Note: the PDK is modified. The flow below ran on IHP SG13G2 with a modified .lib file, in which the cells' delays, pin capacitances and power were randomly rescaled. The results are therefore not those of the original IHP SG13G2. The other PDK files (.lef, .gds, wire RC) are unchanged.

### config.mk
export PLATFORM = ihp-sg13g2
export DESIGN_NAME = rom_sequencer
export DESIGN_NICKNAME = d
export VERILOG_FILES = /design/src/rtl/rom_sequencer.sv
export SDC_FILE = /design/constraint.sdc
export NUM_CORES = 1
export LEC_CHECK = 0
export BUFFER_PORTS_ARGS = -buffer_cell sg13g2_buf_1
export CORE_MARGIN = 20
export CORE_UTILIZATION = 45
export CTS_CLUSTER_DIAMETER = 40
export DETAILED_ROUTE_END_ITERATION = 8
export LIB_FILES = /design/modified/sg13g2_stdcell_typ_1p20V_25C.lib
export PLACE_DENSITY_LB_ADDON = 0.05
export REMOVE_ABC_BUFFERS = 1
export SLEW_MARGIN = 20
export SYNTH_ARGS = -nofsm -noshare
export SYNTH_HDL_FRONTEND = slang
export SYNTH_SLANG_ARGS = --single-unit
export TNS_END_PERCENT = 10
### constraint.sdc
create_clock -name CLK -period 3.3 [get_ports CLK]
set_clock_uncertainty 0.15 [all_clocks]
set_input_delay 0.33 -clock CLK [delete_from_list [all_inputs] [get_ports CLK]]
set_output_delay 0.33 -clock CLK [all_outputs]
set_load 0.005 [all_outputs]
### src/rtl/rom_sequencer.sv
// Pose-ROM playback sequencer: walks the pose table, latches the servo positions
// and holds each pose for tiempo time units before fetching the next entry.
module rom_sequencer #(
    parameter int unsigned TICK_CYCLES = 1_000_000,
    parameter logic [7:0]  START_ADDR  = 8'h00,
    parameter logic [7:0]  END_ADDR    = 8'h0B
) (
    input  logic        CLK,
    input  logic        RST,
    input  logic        start,
    input  logic        stop,
    input  logic        loop_en,
    input  logic [31:0] DATOS,
    output logic [7:0]  address,
    output logic [7:0]  servo1,
    output logic [7:0]  servo2,
    output logic [7:0]  servo3,
    output logic        pos_valid,
    output logic        busy,
    output logic        done
);

    localparam int unsigned TW = (TICK_CYCLES > 1) ? $clog2(TICK_CYCLES) : 1;
    localparam logic [TW-1:0] TICK_LAST = TW'(TICK_CYCLES - 1);

    typedef enum logic [1:0] {
        S_IDLE,
        S_READ,
        S_LATCH,
        S_HOLD
    } state_t;

    state_t        state_q, state_d;
    logic [7:0]    addr_q,  addr_d;
    logic [7:0]    s1_q,    s1_d;
    logic [7:0]    s2_q,    s2_d;
    logic [7:0]    s3_q,    s3_d;
    logic          pv_q,    pv_d;
    logic          busy_q,  busy_d;
    logic          done_q,  done_d;
    logic [TW-1:0] tick_q,  tick_d;
    logic [7:0]    unit_q,  unit_d;

    logic [7:0] tiempo;
    assign tiempo = DATOS[7:0];

    always_comb begin
        state_d = state_q;
        addr_d  = addr_q;
        s1_d    = s1_q;
        s2_d    = s2_q;
        s3_d    = s3_q;
        pv_d    = pv_q;
        busy_d  = busy_q;
        done_d  = 1'b0;
        tick_d  = tick_q;
        unit_d  = unit_q;

        if (stop) begin
            // Abort leaves address, servos and pos_valid untouched.
            state_d = S_IDLE;
            busy_d  = 1'b0;
        end else begin
            case (state_q)
                S_IDLE: begin
                    if (start) begin
                        state_d = S_READ;
                        addr_d  = START_ADDR;
                        busy_d  = 1'b1;
                    end
                end
                S_READ: begin
                    state_d = S_LATCH;
                end
                S_LATCH: begin
                    if (tiempo == 8'd0) begin
                        state_d = S_IDLE;
                        busy_d  = 1'b0;
                        done_d  = 1'b1;
                    end else begin
                        state_d = S_HOLD;
                        s1_d    = DATOS[31:24];
                        s2_d    = DATOS[23:16];
                        s3_d    = DATOS[15:8];
                        pv_d    = 1'b1;
                        unit_d  = tiempo;
                        tick_d  = '0;
                    end
                end
                S_HOLD: begin
                    if (tick_q == TICK_LAST) begin
                        tick_d = '0;
                        unit_d = unit_q - 8'd1;
                        // Last unit expired: move on, wrap around, or finish.
                        if (unit_q == 8'd1) begin
                            if (addr_q != END_ADDR) begin
                                addr_d  = addr_q + 8'd1;
                                state_d = S_READ;
                            end else if (loop_en) begin
                                addr_d  = START_ADDR;
                                state_d = S_READ;
                            end else begin
                                state_d = S_IDLE;
                                busy_d  = 1'b0;
                                done_d  = 1'b1;
                            end
                        end
                    end else begin
                        tick_d = tick_q + TW'(1);
                    end
                end
                default: begin
                    state_d = S_IDLE;
                    busy_d  = 1'b0;
                end
            endcase
        end
    end

    always_ff @(posedge CLK) begin
        if (RST) begin
            state_q <= S_IDLE;
            addr_q  <= START_ADDR;
            s1_q    <= '0;
            s2_q    <= '0;
            s3_q    <= '0;
            pv_q    <= 1'b0;
            busy_q  <= 1'b0;
            done_q  <= 1'b0;
            tick_q  <= '0;
            unit_q  <= '0;
        end else begin
            state_q <= state_d;
            addr_q  <= addr_d;
            s1_q    <= s1_d;
            s2_q    <= s2_d;
            s3_q    <= s3_d;
            pv_q    <= pv_d;
            busy_q  <= busy_d;
            done_q  <= done_d;
            tick_q  <= tick_d;
            unit_q  <= unit_d;
        end
    end

    assign address   = addr_q;
    assign servo1    = s1_q;
    assign servo2    = s2_q;
    assign servo3    = s3_q;
    assign pos_valid = pv_q;
    assign busy      = busy_q;
    assign done      = done_q;

endmodule
### ihp-sg13g2_excerpts/config.mk
# Some lines of ihp-sg13g2/config.mk
# The design's config.mk overrides what is set with ?=.
export DONT_USE_CELLS += \
sg13g2_lgcp_1 \
sg13g2_sighold \
sg13g2_slgcp_1 \
sg13g2_dfrbp_2
export IO_PLACER_V ?= Metal2
export IO_PLACER_H ?= Metal3
export MIN_ROUTING_LAYER    ?= Metal2
export MAX_ROUTING_LAYER    ?= Metal5
### ihp-sg13g2_excerpts/tech.lef
# Some lines of ihp-sg13g2/lef/sg13g2_tech.lef
LAYER Metal1
  TYPE ROUTING ;
  DIRECTION HORIZONTAL ;
  PITCH 0.42 ;
  WIDTH 0.16 ;
END Metal1
LAYER Metal2
  TYPE ROUTING ;
  DIRECTION VERTICAL ;
  PITCH 0.48 ;
  WIDTH 0.20 ;
END Metal2
LAYER Metal3
  TYPE ROUTING ;
  DIRECTION HORIZONTAL ;
  PITCH 0.42 ;
  WIDTH 0.20 ;
END Metal3
LAYER Metal4
  TYPE ROUTING ;
  DIRECTION VERTICAL ;
  PITCH 0.48 ;
  WIDTH 0.20 ;
END Metal4
LAYER Metal5
  TYPE ROUTING ;
  DIRECTION HORIZONTAL ;
  PITCH 0.42 ;
  WIDTH 0.20 ;
END Metal5
# Some lines of ihp-sg13g2/lef/sg13g2_stdcell.lef
SITE CoreSite
  CLASS CORE ;
  SIZE 0.48 BY 3.78 ;
END CoreSite
### ihp-sg13g2_excerpts/setRC.tcl
# Some lines of ihp-sg13g2/setRC.tcl
# Resistance in kohm and capacitance in pF, per um of wire. Final timing uses extracted values instead.
set_layer_rc -layer Metal2 -resistance 2.53519E-03 -capacitance 1.69121E-04
set_layer_rc -layer Metal3 -resistance 1.54329E-03 -capacitance 1.82832E-04
set_layer_rc -layer Metal4 -resistance 6.31424E-04 -capacitance 1.66454E-04
set_layer_rc -layer Metal5 -resistance 6.84051E-04 -capacitance 8.57431E-05
set_wire_rc -signal -resistance 2.07259E-03 -capacitance 1.73072E-04
set_wire_rc -clock -resistance 2.48603E-03 -capacitance 1.44812E-04
### ihp-sg13g2_excerpts/modified/cells.lib
/* Modified .lib (not the original IHP SG13G2 values) */
/* Excerpt of the modified library that the flow read. It holds, for a selection of cell families,
   the type with the most instances after synthesis of the first run. Some cells of the worst setup
   path after layout of the first run are included. Some of that path's arcs have their delay table,
   with only the index points near the path's slews and loads. Of an arc's conditions, only those
   that set its delay on the path are kept. The other tables are samples, cut to their first index
   points. Other cells, attributes and tables are omitted. */
/* /design/modified/sg13g2_stdcell_typ_1p20V_25C.lib (modified) */
library (sg13g2_stdcell_typ_1p20V_25C) {
  delay_model : table_lookup;
  capacitive_load_unit (1,pf);
  leakage_power_unit : "1pW";
  time_unit : "1ns";
  voltage_unit : "1V";
  nom_voltage : 1.2;
  power_lut_template (POWER_7x7ds1) {
    variable_1 : input_transition_time;
    variable_2 : total_output_net_capacitance;
  }
  lu_table_template (TIMING_DELAY_7x7ds1) {
    variable_1 : input_net_transition;
    variable_2 : total_output_net_capacitance;
  }
  power_lut_template (passive_POWER_7x1ds1) {
    variable_1 : input_transition_time;
  }
  cell (sg13g2_a21oi_1) {
    area : 9.072;
    cell_leakage_power : 64.1071;
    pin (Y) {
      direction : "output";
      function : "!((A1*A2)+B1)";
      timing () {
        related_pin : "A1";
        timing_sense : negative_unate;
        timing_type : combinational;
        cell_rise (TIMING_DELAY_7x7ds1) {
          index_1 ("0.0186, 0.0966, 0.174");
          index_2 ("0.001, 0.0234");
          values ( \
            "0.0581686, 0.221592", \
            "0.0900833, 0.261841", \
            "0.107553, 0.29568" \
          );
        }
      }
      internal_power () {
        related_pin : "B1";
        rise_power (POWER_7x7ds1) {
          index_1 ("0.0186, 0.0966, 0.174");
          index_2 ("0.001, 0.0234, 0.039");
          values ( \
            "0.00224888, 0.00269757, 0.00265618", \
            "0.00218927, 0.00244801, 0.00249617", \
            "0.00234369, 0.00237125, 0.00243092" \
          );
        }
      }
    }
    pin (A1) {
      direction : "input";
      capacitance : 0.00400851;
    }
    pin (A2) {
      direction : "input";
      capacitance : 0.00405582;
    }
    pin (B1) {
      direction : "input";
      capacitance : 0.00382813;
    }
  }
  cell (sg13g2_and2_1) {
    area : 9.072;
    cell_leakage_power : 86.6943;
    pin (X) {
      direction : "output";
      function : "(A*B)";
    }
    pin (A) {
      direction : "input";
      capacitance : 0.0032799;
    }
    pin (B) {
      direction : "input";
      capacitance : 0.00327159;
    }
  }
  cell (sg13g2_and3_2) {
    area : 12.7008;
    pin (X) {
      direction : "output";
      function : "(A*B*C)";
      timing () {
        related_pin : "C";
        timing_sense : positive_unate;
        timing_type : combinational;
        cell_rise (TIMING_DELAY_7x7ds1) {
          index_1 ("0.3294, 0.6408");
          index_2 ("0.001, 0.0468");
          values ( \
            "0.269689, 0.387921", \
            "0.33929, 0.464588" \
          );
        }
      }
    }
    pin (A) {
      direction : "input";
      capacitance : 0.00329525;
    }
    pin (B) {
      direction : "input";
      capacitance : 0.00325591;
    }
    pin (C) {
      direction : "input";
      capacitance : 0.00326091;
    }
  }
  cell (sg13g2_buf_1) {
    area : 7.2576;
    cell_leakage_power : 51.849;
    pin (X) {
      direction : "output";
      function : "A";
      timing () {
        related_pin : "A";
        timing_sense : positive_unate;
        timing_type : combinational;
        cell_rise (TIMING_DELAY_7x7ds1) {
          index_1 ("0.0186, 0.0966");
          index_2 ("0.001, 0.0234, 0.039");
          values ( \
            "0.0477129, 0.110702, 0.152535", \
            "0.0796553, 0.143259, 0.18516" \
          );
        }
      }
    }
    pin (A) {
      direction : "input";
      capacitance : 0.00251236;
    }
  }
  cell (sg13g2_dfrbpq_1) {
    area : 48.9888;
    cell_leakage_power : 362.466;
    pin (Q) {
      direction : "output";
      function : "IQ";
      timing () {
        related_pin : "CLK";
        timing_sense : non_unate;
        timing_type : rising_edge;
        cell_rise (TIMING_DELAY_7x7ds1) {
          index_1 ("0.0186, 0.0966");
          index_2 ("0.0234, 0.039");
          values ( \
            "0.230418, 0.275467", \
            "0.27009, 0.315259" \
          );
        }
      }
    }
    pin (CLK) {
      direction : "input";
      capacitance : 0.00371137;
      internal_power () {
        rise_power (passive_POWER_7x1ds1) {
          index_1 ("0.0186, 0.0966, 0.174");
          values ( \
            "0.0128143, 0.0123662, 0.0123968" \
          );
        }
      }
    }
    pin (D) {
      direction : "input";
      capacitance : 0.00190229;
    }
    pin (RESET_B) {
      direction : "input";
      capacitance : 0.00681612;
    }
    ff (IQ,IQN) {
      clear : "RESET_B'";
      clocked_on : "CLK";
      next_state : "D";
    }
  }
  cell (sg13g2_inv_1) {
    area : 5.4432;
    cell_leakage_power : 47.8824;
    pin (Y) {
      direction : "output";
      function : "!(A)";
      timing () {
        related_pin : "A";
        timing_sense : negative_unate;
        timing_type : combinational;
        cell_rise (TIMING_DELAY_7x7ds1) {
          index_1 ("0.0186, 0.0966");
          index_2 ("0.001, 0.0234, 0.039");
          values ( \
            "0.0234438, 0.0967825, 0.146076", \
            "0.0454101, 0.145212, 0.19647" \
          );
        }
      }
    }
    pin (A) {
      direction : "input";
      capacitance : 0.0041578;
    }
  }
  cell (sg13g2_mux2_1) {
    area : 18.144;
    cell_leakage_power : 219.242;
    pin (X) {
      direction : "output";
      function : "(!S*A0)+(S*A1)";
      timing () {
        related_pin : "A0";
        timing_sense : positive_unate;
        timing_type : combinational;
        cell_rise (TIMING_DELAY_7x7ds1) {
          index_1 ("0.0186, 0.0966");
          index_2 ("0.001, 0.0234, 0.039");
          values ( \
            "0.12442, 0.235637, 0.305544", \
            "0.180349, 0.29209, 0.362149" \
          );
        }
      }
    }
    pin (A0) {
      direction : "input";
      capacitance : 0.00305861;
    }
    pin (A1) {
      direction : "input";
      capacitance : 0.00317307;
    }
    pin (S) {
      direction : "input";
      capacitance : 0.00555534;
    }
  }
  cell (sg13g2_nand2_1) {
    area : 7.2576;
    cell_leakage_power : 34.9356;
    pin (Y) {
      direction : "output";
      function : "!(A*B)";
      internal_power () {
        related_pin : "B";
        rise_power (POWER_7x7ds1) {
          index_1 ("0.0186, 0.0966");
          index_2 ("0.001, 0.0234");
          values ( \
            "0.00136189, 0.00146489", \
            "0.00125538, 0.00136985" \
          );
        }
      }
    }
    pin (A) {
      direction : "input";
      capacitance : 0.0043289;
    }
    pin (B) {
      direction : "input";
      capacitance : 0.00446718;
    }
  }
  cell (sg13g2_nand4_1) {
    area : 10.8864;
    pin (Y) {
      direction : "output";
      function : "!(A*B*C*D)";
      timing () {
        related_pin : "A";
        timing_sense : negative_unate;
        timing_type : combinational;
        cell_fall (TIMING_DELAY_7x7ds1) {
          index_1 ("0.0966, 0.174, 0.3294");
          index_2 ("0.001, 0.0234");
          values ( \
            "0.13492, 0.436592", \
            "0.164759, 0.490447", \
            "0.207465, 0.587775" \
          );
        }
      }
    }
    pin (A) {
      direction : "input";
      capacitance : 0.00430655;
    }
    pin (B) {
      direction : "input";
      capacitance : 0.00451551;
    }
    pin (C) {
      direction : "input";
      capacitance : 0.00454361;
    }
    pin (D) {
      direction : "input";
      capacitance : 0.00449901;
    }
  }
  cell (sg13g2_nor2_1) {
    area : 7.2576;
    cell_leakage_power : 38.974;
    pin (Y) {
      direction : "output";
      function : "!(A+B)";
      timing () {
        related_pin : "B";
        timing_sense : negative_unate;
        timing_type : combinational;
        cell_rise (TIMING_DELAY_7x7ds1) {
          index_1 ("0.0966, 0.174");
          index_2 ("0.001, 0.0234");
          values ( \
            "0.0909765, 0.316973", \
            "0.110252, 0.36886" \
          );
        }
      }
    }
    pin (A) {
      direction : "input";
      capacitance : 0.00301027;
    }
    pin (B) {
      direction : "input";
      capacitance : 0.00288987;
    }
  }
  cell (sg13g2_o21ai_1) {
    area : 9.072;
    cell_leakage_power : 82.316;
    pin (Y) {
      direction : "output";
      function : "!((A1+A2)*B1)";
      timing () {
        related_pin : "A2";
        timing_sense : negative_unate;
        timing_type : combinational;
        cell_fall (TIMING_DELAY_7x7ds1) {
          index_1 ("0.0966, 0.174");
          index_2 ("0.0234, 0.039, 0.0648");
          values ( \
            "0.183928, 0.254795, 0.370803", \
            "0.215441, 0.289668, 0.407153" \
          );
        }
      }
    }
    pin (A1) {
      direction : "input";
      capacitance : 0.00455159;
    }
    pin (A2) {
      direction : "input";
      capacitance : 0.00450981;
    }
    pin (B1) {
      direction : "input";
      capacitance : 0.004333;
    }
  }
  cell (sg13g2_or4_1) {
    area : 14.5152;
    cell_leakage_power : 57.0901;
    pin (X) {
      direction : "output";
      function : "(A+B+C+D)";
      timing () {
        related_pin : "A";
        timing_sense : positive_unate;
        timing_type : combinational;
        cell_rise (TIMING_DELAY_7x7ds1) {
          index_1 ("0.0186, 0.0966");
          index_2 ("0.001, 0.0234, 0.039");
          values ( \
            "0.0830865, 0.168745, 0.223092", \
            "0.136075, 0.221545, 0.275911" \
          );
        }
      }
    }
    pin (A) {
      direction : "input";
      capacitance : 0.00326069;
    }
    pin (B) {
      direction : "input";
      capacitance : 0.00314641;
    }
    pin (C) {
      direction : "input";
      capacitance : 0.00310513;
    }
    pin (D) {
      direction : "input";
      capacitance : 0.00300169;
    }
  }
  cell (sg13g2_tiehi) {
    area : 7.2576;
    cell_leakage_power : 24.9684;
    pin (L_HI) {
      direction : "output";
      function : "1";
    }
  }
  cell (sg13g2_xnor2_1) {
    area : 14.5152;
    cell_leakage_power : 126.599;
    pin (Y) {
      direction : "output";
      function : "!(A^B)";
    }
    pin (A) {
      direction : "input";
      capacitance : 0.00607153;
    }
    pin (B) {
      direction : "input";
      capacitance : 0.00549537;
    }
  }
  cell (sg13g2_xor2_1) {
    area : 14.5152;
    pin (X) {
      direction : "output";
      function : "(A^B)";
      timing () {
        related_pin : "B";
        timing_sense : positive_unate;
        timing_type : combinational;
        when : "!A";
        cell_fall (TIMING_DELAY_7x7ds1) {
          index_1 ("0.174, 0.3294, 0.6408");
          index_2 ("0.001, 0.0234");
          values ( \
            "0.189475, 0.280248", \
            "0.232265, 0.327469", \
            "0.288633, 0.393522" \
          );
        }
      }
    }
    pin (A) {
      direction : "input";
      capacitance : 0.00620489;
    }
    pin (B) {
      direction : "input";
      capacitance : 0.00554646;
    }
  }
}
(results with the modified .lib)
Yosys cells after proc, flatten, opt, wreduce, memory -nomap -nowiden
Index checks and enable logic that the tools add are counted.
{"block": "totals", "ff_bits": 65, "in_bits": 37, "out_inout_bits": 35, "word_cells": 73}
{"block": "classes", "addsub": 3, "n_eq_ne": 14, "n_mux": 32, "bitwise_logic": 2, "reduce_logical": 12}
{"op": "8-bit two-way mux", "n": 7}
{"op": "20-bit two-way mux", "n": 2}
{"op": "20-bit one-hot mux with 2 select lines", "n": 1}
{"op": "8-bit one-hot mux with 2 select lines", "n": 2}
{"op": "20-bit by 1-bit adder with 20-bit output, second input constant", "n": 1}
{"op": "20-bit equality test, second input constant", "n": 1}
{"op": "2-bit inequality test, second input constant", "n": 7}
{"op": "1-bit two-way mux", "n": 13}
{"op": "3-bit AND reduction", "n": 3}
{"op": "8-bit by 1-bit adder with 8-bit output, second input constant", "n": 1}
{"op": "8-bit by 1-bit equality test with 1-bit output, second input constant", "n": 1}
{"op": "8-bit zero test", "n": 1}
{"op": "2-bit two-way mux", "n": 4}
{"op": "8-bit by 4-bit inequality test with 1-bit output, second input constant", "n": 1}
{"op": "2-bit one-hot mux with 4 select lines", "n": 1}
{"op": "8-bit by 1-bit subtractor with 8-bit output, second input constant", "n": 1}
{"op": "7-bit AND reduction", "n": 1}
{"op": "6-bit AND reduction", "n": 1}
{"op": "2-bit equality test, second input constant", "n": 2}
{"op": "4-bit AND reduction", "n": 1}
{"op": "2-bit nonzero test", "n": 2}
{"op": "3-bit inequality test, second input constant", "n": 1}
{"op": "1-bit one-hot mux with 3 select lines", "n": 1}
{"op": "3-bit nonzero test", "n": 1}
{"op": "5 further kinds", "n": 6}

Depth between registers and ports, before layout
Gate-level depths: netlist of the first run.
{"block": "depth", "ltp_word": 5, "ltp_mapped": 9, "mapped_depth_nobuf": 6}

Least setup slack after synthesis of the first run
No wires, ideal clock.
{"block": "synth_path", "path_type": "register to register", "startpoint": "register tick_q[0]", "endpoint": "register addr_q[3] (netlist: address[3])", "setup_ns": 0.149, "arrival_ns": 1.848, "required_time_ns": 3.001, "slack_ns": 1.153, "stages_incl_launch_ff": 7, "n_path_buf": 0, "synth_period_minus_slack_ns": 2.147, "cell_sequence": "dfrbpq_1 -> nand4_1 -> nor4_2 -> and3_2 -> o21ai_1 -> nand3_1 -> nand3_1"}
{"block": "synth_via", "elab_chain_cells": 3}
{"element": "start, declared", "line_no": "41", "rtl": "logic [TW-1:0] tick_q, tick_d;"}
{"element": "start signal, assigned", "line_no": "141", "rtl": "tick_q <= tick_d;"}
{"element": "20-bit equality test", "line_no": "91", "rtl": "if (tick_q == TICK_LAST) begin"}
{"element": "2-bit inequality test (no line)"}
{"element": "6-bit AND reduction (no line)"}
{"element": "end signal, assigned", "line_no": "134", "rtl": "addr_q <= addr_d;"}
{"element": "end, declared", "line_no": "34", "rtl": "logic [7:0] addr_q, addr_d;"}
Every way passes these cells.
A chain may end at the register's enable or synchronous reset.

Worst setup path in the final report of the first run
{"block": "layout_path", "startpoint": "register tick_q[0]", "endpoint": "register addr_q[0] (netlist: address[0])"}
Same word-level chain as after synthesis.

Use of the excerpt's cells after synthesis of the first run
{"lib_cell": "nand2_1", "n": 72, "total_area_um2": 522.5}
{"lib_cell": "dfrbpq_1", "n": 65, "total_area_um2": 3184.3}
{"lib_cell": "a21oi_1", "n": 51, "total_area_um2": 462.7}
{"lib_cell": "o21ai_1", "n": 34, "total_area_um2": 308.4}
{"lib_cell": "nor2_1", "n": 28, "total_area_um2": 203.2}
{"lib_cell": "buf_1", "n": 17, "total_area_um2": 123.4}
{"lib_cell": "inv_1", "n": 14, "total_area_um2": 76.2}
{"lib_cell": "nand4_1", "n": 13, "total_area_um2": 141.5}
{"lib_cell": "and2_1", "n": 9, "total_area_um2": 81.6}
{"lib_cell": "xnor2_1", "n": 6, "total_area_um2": 87.1}
{"lib_cell": "xor2_1", "n": 6, "total_area_um2": 87.1}
{"lib_cell": "or4_1", "n": 4, "total_area_um2": 58.1}
{"lib_cell": "mux2_1", "n": 1, "total_area_um2": 18.1}
{"lib_cell": "and3_2", "n": 1, "total_area_um2": 12.7}
{"lib_cell": "tiehi", "n": 1, "total_area_um2": 7.3}
{"lib_cell": "types not in the excerpt (19)", "n": 76, "total_area_um2": 859.8}
{"lib_cell": "total", "n": 398, "total_area_um2": 6234.1}

Cell delays on the worst setup path of the routed design of the first run
With extracted wires. A load is pins plus wire; the timer also models wire resistance, so a delay can differ from the table's value at that load.
{"block": "layout_launch", "path_type": "register to register", "launch_clk_at_ns": 0.3286}
{"lib_cell": "dfrbpq_1", "pins": "CLK to Q", "edges": "rise to rise", "wire_delay_in_ns": 0.0000, "in_slew_ns": 0.0333, "load_pF": 0.0380, "cell_delay_ns": 0.2795, "out_arrival_ns": 0.6081}
{"lib_cell": "nand4_1", "pins": "A to Y", "edges": "rise to fall", "wire_delay_in_ns": 0.0010, "in_slew_ns": 0.1655, "load_pF": 0.0201, "cell_delay_ns": 0.4369, "out_arrival_ns": 1.0460}
{"lib_cell": "nor4_2", "pins": "A to Y", "edges": "fall to rise", "wire_delay_in_ns": 0.0001, "in_slew_ns": 0.4211, "load_pF": 0.0255, "cell_delay_ns": 0.5362, "out_arrival_ns": 1.5823}
{"lib_cell": "and3_2", "pins": "C to X", "edges": "rise to rise", "wire_delay_in_ns": 0.0003, "in_slew_ns": 0.4662, "load_pF": 0.0334, "cell_delay_ns": 0.3857, "out_arrival_ns": 1.9684}
{"lib_cell": "o21ai_1", "pins": "A2 to Y", "edges": "rise to fall", "wire_delay_in_ns": 0.0006, "in_slew_ns": 0.1344, "load_pF": 0.0331, "cell_delay_ns": 0.2440, "out_arrival_ns": 2.2130}
{"lib_cell": "xor2_1", "pins": "B to X", "edges": "fall to fall", "wire_delay_in_ns": 0.0003, "in_slew_ns": 0.3110, "load_pF": 0.0044, "cell_delay_ns": 0.2415, "out_arrival_ns": 2.4548}
{"lib_cell": "nor2_1", "pins": "B to Y", "edges": "fall to rise", "wire_delay_in_ns": 0.0000, "in_slew_ns": 0.1486, "load_pF": 0.0045, "cell_delay_ns": 0.1428, "out_arrival_ns": 2.5976}
{"block": "layout_capture", "arrival_ns": 2.5977, "required_time_ns": 3.3320, "slack_ns": 0.7343}

(results with the modified .lib)
==> run summary, run 1 <==
max-fanout violation count -> 1
Worst setup EP type -> flop
first-pass GRT wire length -> 19700 um
Pleak -> 0.172 uW
post-route design area -> 0.00770 mm^2
Area Growth Syn to Fin -> 23.5%
drt total wl -> 12300 um
Psw -> 327 uW
power share of the sequential group -> 64.0%
Gate Count Post-Synth -> 398
die width -> 158 um
total number of yosys warnings -> 1
period utilization -> 77.7%
crit path cell chain -> nand4_1, nor4_2, and3_2, o21ai_1, xor2_1, nor2_1
R2R cell count -> 6
Area after DPL -> 0.00723 mm^2
Syn Area/Cell -> 15.7 um^2
worst setup path class -> flop to flop
gr usage total -> 7.00%
crit path launch type -> flop
RSZ-0062 raised after global routing -> false
overall die area -> 0.0249 mm^2
r2r startpoint -> tick_q[0]$_SDFFE_PP0P_
hold depth -> 3
Slew headroom -> 71.3%
WL/cell -> 21.6 um
DRC errors left -> 0
Clock Sinks -> 65
synthesized cell area -> 0.00623 mm^2
status -> complete, but fails checks
hold path startpoint -> DATOS[13]
HP Class -> input port to flop
endpoints failing hold -> 0
hold_buf cts -> 0
Final setup viols -> 0
Cell Rows -> 30
total negative slack -> 0 ps
IO Port Bufs -> 71
crit-path max FO -> 7
share of cells above drive strength 1 -> 4.57%
setup repair bufs after CTS -> 0
routability cong. -> 0.526
Clock Tree Root -> buf_4
H-tree level count -> 4
CTS Buf Count -> 17
power share of the combinational group -> 3.0%
post_cts resized -> 0
Layout Nets -> 593
via density per instance -> 5.45
min cycle time layout -> 2570 ps
Via Count -> 3101
P_int -> 1620 uW
Max Cap Viol -> 0
DP HPWL -> 9730 um
die height -> 158 um
Data arrival, critical path -> 2600 ps
commonest non-fill, non-tap cells in the layout -> buf_1 (95), nand2_1 (72), dfrbpq_1 (65), tiehi (65), a21oi_1 (51)
num tapcells -> 0
Max Root-Sink Buffers -> 2
Clk pin slew, worst setup/hold paths -> 30 ps
drt first-iter violations -> 151
Initial Util -> 46.9%
io pins -> 72
Least-Margin Pin Slew -> 720 ps
Max rail drop VDD -> 2.30 mV
grt ovf -> 0
f_max -> 0.390 GHz
most common cell after layout, fill and taps aside -> buf_1
core box area -> 0.0133 mm^2
Critical Path RT -> 3330 ps
DR pass1 iterations -> 4
Post-synth top flop -> dfrbpq_1
synthesis-stage register bit count -> 65
Final Slew Violations -> 0
initial antenna violation count -> 0
Sw Share -> 16.8%
register area share after synthesis -> 51.1%
CTS tree -> done
Distinct cells, synth -> 34
violated checks -> max-fanout violations
largest net degree at the start of global routing -> 17
diodes inserted -> 0
vias in the first global route -> 3170
Clk pwr share -> 33.0%
CP max stage delay -> 540 ps
worst skew pair latency -> 330 ps
Critical Path Start -> tick_q[0]$_SDFFE_PP0P_
Crit-path slowest cell -> nor4_2
PwrDens -> 253 mW/mm^2
Final ANT Viol Nets -> 0
## area by class of cell
cell class / instances / area [um^2]
Multi-Input combinational cell: 298 / 2810
Tie cell: 65 / 472
Sequential cell: 65 / 3180
Inverter: 14 / 76.2
Clock buffer: 17 / 392
Clock inverter: 15 / 81.6
Timing Repair Buffer: 95 / 689
Fill cell: 772 / 5580
## through the flow
| stage | total power (uW) | utilization, % | hold slack (ps) | setup WS [ps] | std cells |
|---|---|---|---|---|---|
| floorplan | 1290 | - | 160 | 914 | 442 |
| global placement | 1320 | 54.4 | 174 | 776 | 537 |
| detailed placement | 1320 | 54.4 | 182 | 727 | 537 |
| CTS | 1960 | 58.0 | 55.0 | 764 | 569 |
| global route | 2010 | 58.0 | 45.9 | 553 | 569 |
| finish | 1950 | 58.0 | 69.5 | 734 | 569 |
## synthesized netlist by cell type, types with 2 or more instances
library cell,n,area [um^2]
nand2_1,72,523
dfrbpq_1,65,3180
a21oi_1,51,463
o21ai_1,34,308
nor2_1,28,203
buf_1,17,123
inv_1,14,76.2
nand4_1,13,142
and2_1,9,81.6
nand2b_1,8,72.6
nand3_1,8,72.6
nor3_1,8,72.6
nor4_1,8,87.1
a22oi_1,6,65.1
and3_1,6,76.2
xnor2_1,6,87.1
xor2_1,6,87.1
nor2b_1,4,36.3
or3_1,4,50.8
or4_1,4,58.1
a21o_1,3,38.1
and4_1,3,43.5
nor4_2,3,65.3
or2_1,3,27.2
a221oi_1,2,29.0
buf_4,2,29.0
nand2_2,2,21.8
nand3b_1,2,25.4
nor2_2,2,21.8
## cell families after synthesis
logic type | share of synthesized area (%)
AND/OR/NAND/NOR | 27.4
AO/OA/AOI/OAI | 14.5
flip-flops | 51.1
buffers and inverters | 3.81
XOR/XNOR | 2.79
multiplexers | 0.291
other | 0.116
## metal layers
layer / wire, um / global-route usage [%]
Metal3: 5150 / 10.5
Metal4: 212 / 0
Metal5: 0 / 0
Metal2: 6930 / 18.4
## power groups by stage
stage	registers, uW	logic (uW)	clock network, uW
floorplan	1260	29.5	0
global placement	1260	57.8	0
detailed placement	1260	58.0	0
CTS	1250	58.3	656
global route	1250	66.9	691
finish	1250	58.9	642
## state kept, by name, indices dropped and copies added (netlist names)
name / count
address: 8
busy: 1
done: 1
pos_valid: 1
servo1: 8
servo2: 8
servo3: 8
state_q: 2
tick_q: 20
unit_q: 8
## worst max-delay path: cells and delay by family (launching register included)
kind	cells	cell delay, ps
xor+xnor	1	240
flops	1	280
compound gates	1	240
simple gates	4	1510
## path summary, 6_finish.rpt
| check | to | slack, ps |
|---|---|---|
| max | address[0]$_SDFFE_PP0P_ | 730 |
| min | servo3[5]$_SDFFE_PP0P_ | 70 |
| max reg2reg | address[0]$_SDFFE_PP0P_ | 730 |
| min reg2reg | pos_valid$_SDFFE_PP0P_ | 180 |
(Power assumes the default switching activity.)
==> run 2, diff against run 1 <==
==> constraint.sdc (replaced) <==
create_clock -name CLK -period 2.19 [get_ports CLK]
set_clock_uncertainty 0.15 [all_clocks]
set_input_delay 0.219 -clock CLK [delete_from_list [all_inputs] [get_ports CLK]]
set_output_delay 0.219 -clock CLK [all_outputs]
set_load 0.005 [all_outputs]
(results with the modified .lib)
==> run 2 against run 1 <==
First-iteration DRC count rose by 19%; non-clock buffer count up 51; highest routed layer unchanged; worst hold slack worse by 64 ps; the run still ends with max-fanout violations unresolved; cell area rose by 7.8%.
==> run summary, run 2 (synthesis results as in run 1) <==
status -> complete, but fails checks
violated checks -> max-fanout violations
via density per instance -> 5.47 (+0.30%)
drt total wl -> 13100 um (+6.7%)
routability cong. -> 0.523 (-0.68%)
worst setup slack after layout -> 147 ps (-588 ps)
worst skew pair latency -> 330 ps (about the same)
Fin Hold WS -> 5.22 ps (-64.3 ps)
grt ovf -> 0 (unchanged)
CTS tree -> done
multi-input combinational cell area -> 0.00281 mm^2 (about the same)
Final Core Density -> 62.5% (+4.5 points)
fillcell total -> 712 (-7.8%)
core box area -> 0.0133 mm^2 (unchanged)
Max Root-Sink Buffers -> 2 (unchanged)
Sequential Area -> 0.00319 mm^2 (+0.17%)
Most flops, register -> tick_q
Critical Path RT -> 2230 ps (-1100 ps)
dpl ws -> 9.71 ps (-718 ps)
crit path launch type -> flop
max-fanout violation count -> 1 (unchanged)
Area Growth Syn to Fin -> 33.2%
RSZ-0062 raised after global routing -> false
endpoints failing hold -> 0 (unchanged)
gr usage total -> 7.45% (+0.45 points)
Clock Sinks -> 65 (unchanged)
HP Class -> input port to flop
die height -> 158 um (unchanged)
Max rail drop VDD -> 4.24 mV (+84%)
Sw Share -> 17.0% (+0.18 points)
commonest non-fill, non-tap cells in the layout -> buf_1 (120), nand2_1 (72), tiehi (65), dfrbpq_1 (62), a21oi_1 (51)
Pleak -> 0.164 uW (-4.5%)
die width -> 158 um (unchanged)
Final setup viols -> 0 (unchanged)
Least-Margin Pin Slew -> 413 ps (-307 ps)
io pins -> 72 (unchanged)
Clk pwr share -> 32.8% (-0.2 points)
most common cell after layout, fill and taps aside -> buf_1
Final ANT Viol Nets -> 0 (unchanged)
WL/cell -> 21.2 um (-2.1%)
overall die area -> 0.0249 mm^2 (unchanged)
Data arrival, critical path -> 2080 ps (-520 ps)
DP HPWL -> 10000 um (+2.9%)
min cycle time layout -> 2040 ps (-522 ps)
f_max -> 0.489 GHz (+26%)
P_int -> 2470 uW (+52%)
period utilization -> 93.3% (+16 points)
worst setup path class -> flop to flop
DRC errors left -> 0 (unchanged)
initial antenna violation count -> 0 (unchanged)
power share of the sequential group -> 63.2% (-0.8 points)
power share of the combinational group -> 4.0% (+1.0 points)
Final Slew Violations -> 0 (unchanged)
Slew headroom -> 83.5% (+12 points)
H-tree level count -> 4 (unchanged)
CTS Buf Count -> 17 (unchanged)
PwrDens -> 358 mW/mm^2 (+41%)
drt first-iter violations -> 179 (+19%)
Worst setup EP type -> flop
IO Port Bufs -> 71 (unchanged)
largest net degree at the start of global routing -> 17 (unchanged)
Clk pin slew, worst setup/hold paths -> 40 ps (about the same)
Initial Util -> 46.9% (unchanged)
vias in the first global route -> 3397 (+7.2%)
DR pass1 iterations -> 4 (unchanged)
Cell Rows -> 30 (unchanged)
crit-path max FO -> 6 (-1)
Max Cap Viol -> 0 (unchanged)
first-pass GRT wire length -> 20900 um (+6.0%)
Layout Nets -> 644 (+8.6%)
share of cells above drive strength 1 -> 5.16% (+0.59 points)
Clock Tree Root -> buf_4
Psw -> 505 uW (+54%)
num tapcells -> 0 (unchanged)
diodes inserted -> 0 (unchanged)
Largest register FFs -> 20 (unchanged)
Via Count -> 3389 (+9.3%)
-- run 2: cell types whose count changed in the layout (fill, tap and decap cells not counted), sizes merged --
cell / previous run / this run
buf: 112 / 139
dlygate4sd3: 0 / 24
-- run 2: worst paths after layout --
path                          start                      end  slack (ps)  cells past startpoint
max          unit_q[2]$_SDFFE_PP0P_  address[5]$_SDFFE_PP0P_         150                      8
min                            stop  state_q[0]$_SDFFE_PP0P_           5                      2
max reg2reg  unit_q[2]$_SDFFE_PP0P_  address[5]$_SDFFE_PP0P_         150                      8
min reg2reg  pos_valid$_SDFFE_PP0P_   pos_valid$_SDFFE_PP0P_         180                      2
-- run 2: worst max-delay path, stage by stage, from the launching register on --
cell and delay, ps:
dfrbpq_1 240, or4_1 280, nor4_1 310, buf_1 150, and3_2 240, o21ai_1 130, buf_4 120, or3_1 180
a21oi_1 100
-- run 2: repair_timing --
item | 4_1_cts | 5_1_grt
endpoints found under the setup margin | 1 | 11
hold buffers | 24 | 0
endpoints found under the hold margin | 24 | 0
setup buffers | 2 | 4
gates cloned | 0 | 0
pin swaps | 1 | 7
resized for setup | 0 | 4
-- run 2: through the flow --
| stage | cells | cell area, um^2 | total power, uW | setup TNS [ps] |
|---|---|---|---|---|
| 6_report | 620 | 8300 | 2970 | 0 |
| 5_1_grt | 620 | 8300 | 3060 | 0 |
| 4_1_cts | 616 | 8260 | 2990 | 0 |
| 3_5_place_dp | 558 | 7380 | 1990 | 0 |
| 3_3_place_gp | 558 | 7380 | 1990 | 0 |
| 2_1_floorplan | 442 | 6540 | 1940 | -2100 |
-- run 2: routing by layer --
| metal | wire [um] | track usage (%) | vias to the layer above |
|---|---|---|---|
| Metal1 | - | - | 1806 |
| Metal2 | 7300 | 19.7 | 1513 |
| Metal3 | 5490 | 11.1 | 70 |
| Metal4 | 326 | 0 | 0 |
| Metal5 | 0 | 0 | - |
-- run 2: final cells by class --
class	instances	area share [%]
tie cells	65	5.68
flip-flops and latches	65	38.4
clock buffers	17	4.72
inverters	14	0.918
clock inverters	15	0.983
multi-input cells	298	33.8
repair buffers	146	15.5
-- run 2: power groups by stage --
stage	clock, uW	combinational, uW	sequential (uW)
2_1_floorplan	0	44.4	1900
3_3_place_gp	0	89.6	1900
3_5_place_dp	0	90.4	1900
4_1_cts	998	116	1880
5_1_grt	1050	132	1880
6_report	975	119	1880
==> run 3, diff against run 2 <==
==> constraint.sdc (replaced) <==
create_clock -name CLK -period 2.35 [get_ports CLK]
set_clock_uncertainty 0.15 [all_clocks]
set_input_delay 0.235 -clock CLK [delete_from_list [all_inputs] [get_ports CLK]]
set_output_delay 0.235 -clock CLK [all_outputs]
set_load 0.005 [all_outputs]
(results with the modified .lib)
==> run 3 against run 2 <==
The flow still finishes with violations (max-fanout violations); via count decreased by 1.0%; global-route usage is 0.20 points lower; clock power decreased by 7.1%; critical path type unchanged; critical path depth shrank 1; non-clock buffer count fell by 6; fmax shrank 6.7%; routed wire length is 0.56% lower; die area stayed put; utilization down 0.27 points; combinational power fell by 7%; sequential power fell by 7%; cell count shrank 0.97%.
==> run summary, run 3 (synthesis results as in run 1) <==
endpoints failing hold -> 0 (unchanged)
Sequential Area -> 0.00318 mm^2 (-0.17%)
Layout Nets -> 638 (-0.93%)
overall die area -> 0.0249 mm^2 (unchanged)
Cell Rows -> 30 (unchanged)
first-pass GRT wire length -> 20300 um (-2.7%)
vias in the first global route -> 3307 (-2.6%)
IO Port Bufs -> 71 (unchanged)
Clock Sinks -> 65 (unchanged)
Final setup viols -> 0 (unchanged)
diodes inserted -> 0 (unchanged)
Final Core Density -> 62.3% (-0.27 points)
min cycle time layout -> 2190 ps (+146 ps)
core box area -> 0.0133 mm^2 (unchanged)
multi-input combinational cell area -> 0.00282 mm^2 (+0.32%)
worst setup path class -> flop to flop
Final ANT Viol Nets -> 0 (unchanged)
routability cong. -> 0.533 (+2.0%)
Critical Path RT -> 2390 ps (+160 ps)
Clk pwr share -> 32.7% (about the same)
Clock Tree Root -> buf_4
Data arrival, critical path -> 2230 ps (+150 ps)
P_int -> 2300 uW (-6.8%)
Area Growth Syn to Fin -> 32.6%
die width -> 158 um (unchanged)
via density per instance -> 5.46 (about the same)
period utilization -> 93.2% (-0.13 points)
Slew headroom -> 81.6% (-1.9 points)
power share of the sequential group -> 63.3% (about the same)
Fin Hold WS -> 22.2 ps (+17.0 ps)
worst skew pair latency -> 330 ps (about the same)
DRC errors left -> 0 (unchanged)
fillcell total -> 695 (-2.4%)
Sw Share -> 16.9% (-0.036 points)
most common cell after layout, fill and taps aside -> buf_1
gr usage total -> 7.25% (-0.20 points)
DP HPWL -> 9790 um (-2.3%)
Max Cap Viol -> 0 (unchanged)
PwrDens -> 335 mW/mm^2 (-6.5%)
CTS tree -> done
crit-path max FO -> 8 (+2)
max-fanout violation count -> 1 (unchanged)
Initial Util -> 46.9% (unchanged)
HP Class -> input port to flop
commonest non-fill, non-tap cells in the layout -> buf_1 (112), nand2_1 (72), dfrbpq_1 (65), tiehi (65), a21oi_1 (51)
Pleak -> 0.166 uW (+1.1%)
status -> complete, but fails checks
RSZ-0062 raised after global routing -> false
Final Slew Violations -> 0 (unchanged)
violated checks -> max-fanout violations
H-tree level count -> 4 (unchanged)
crit path launch type -> flop
Largest register FFs -> 20 (unchanged)
Most flops, register -> tick_q
Least-Margin Pin Slew -> 461 ps (+47.9 ps)
drt total wl -> 13000 um (-0.56%)
power share of the combinational group -> 4.0% (about the same)
share of cells above drive strength 1 -> 5.05% (-0.11 points)
WL/cell -> 21.2 um (+0.42%)
Max Root-Sink Buffers -> 2 (unchanged)
drt first-iter violations -> 173 (-3.4%)
largest net degree at the start of global routing -> 17 (unchanged)
Psw -> 469 uW (-7.1%)
Clk pin slew, worst setup/hold paths -> 30 ps (about the same)
grt ovf -> 0 (unchanged)
Via Count -> 3355 (-1.0%)
io pins -> 72 (unchanged)
num tapcells -> 0 (unchanged)
Tot Pwr -> 2770 uW (-6.9%)
CTS Buf Count -> 17 (unchanged)
initial antenna violation count -> 0 (unchanged)
total negative slack -> 0 ps (unchanged)
Max rail drop VDD -> 4.02 mV (-5.2%)
f_max -> 0.457 GHz (-6.7%)
die height -> 158 um (unchanged)
Worst setup EP type -> flop
DR pass1 iterations -> 4 (unchanged)
run 3: cell types whose count changed in the layout (fill, tap and decap cells not counted), sizes merged:
| cell | before | now |
|---|---|---|
| buf | 139 | 133 |
run 3: cell type report:
cell class / instances / area share (%)
multi-input combinational: 298 / 34.1
timing repair buffer: 140 / 15.1
inverter: 14 / 0.922
tie: 65 / 5.71
sequential: 65 / 38.5
clock inverter: 15 / 0.987
clock buffer: 17 / 4.74
run 3: worst paths after layout:
check | slack, ps | endpoint | start | cells past startpoint
worst min register to register | 200 | pos_valid$_SDFFE_PP0P_ | pos_valid$_SDFFE_PP0P_ | 2
worst max-delay path | 160 | address[7]$_SDFFE_PP0P_ | state_q[1]$_SDFFE_PP0P_ | 7
worst min-delay path | 20 | servo3[6]$_SDFFE_PP0P_ | RST | 2
worst max register to register | 160 | address[7]$_SDFFE_PP0P_ | state_q[1]$_SDFFE_PP0P_ | 7
run 3: what timing repair did:
item,in CTS,in global routing
pin swaps,0,1
setup buffers,0,1
hold endpoints to repair,24,0
setup endpoints to repair,1,4
hold buffers,24,0
resized for setup,1,0
run 3: per-stage QoR:
stage | cell area [um^2] | worst slack (ps) | cells
floorplan | 6540 | -1.84 | 442
global placement | 7380 | 91.8 | 557
detailed placement | 7380 | 23.2 | 557
CTS | 8260 | 130 | 613
global route | 8270 | 19.0 | 614
finish | 8270 | 161 | 614
run 3: metal layers:
| layer | global-route usage, % | vias up | wire length [um] |
|---|---|---|---|
| Metal3 | 10.6 | 63 | 5420 |
| Metal1 | - | 1786 | - |
| Metal2 | 19.5 | 1506 | 7390 |
| Metal4 | 0.0373 | 0 | 228 |
| Metal5 | 0 | - | 0 |
run 3: power by group through the flow:
stage	Combinational, uW	Clock, uW	Sequential (uW)
6_report	111	906	1750
3_5_place_dp	84.5	0	1770
5_1_grt	122	975	1750
3_3_place_gp	83.7	0	1770
2_1_floorplan	41.4	0	1770
4_1_cts	109	927	1750
run 3: critical path, stage by stage, from the launching register on:
cell	delay [ps]
dfrbpq_1	190
buf_1	160
nor2_2	160
nand2_1	170
a221oi_1	430
nand4_1	420
or3_1	260
a21oi_1	100
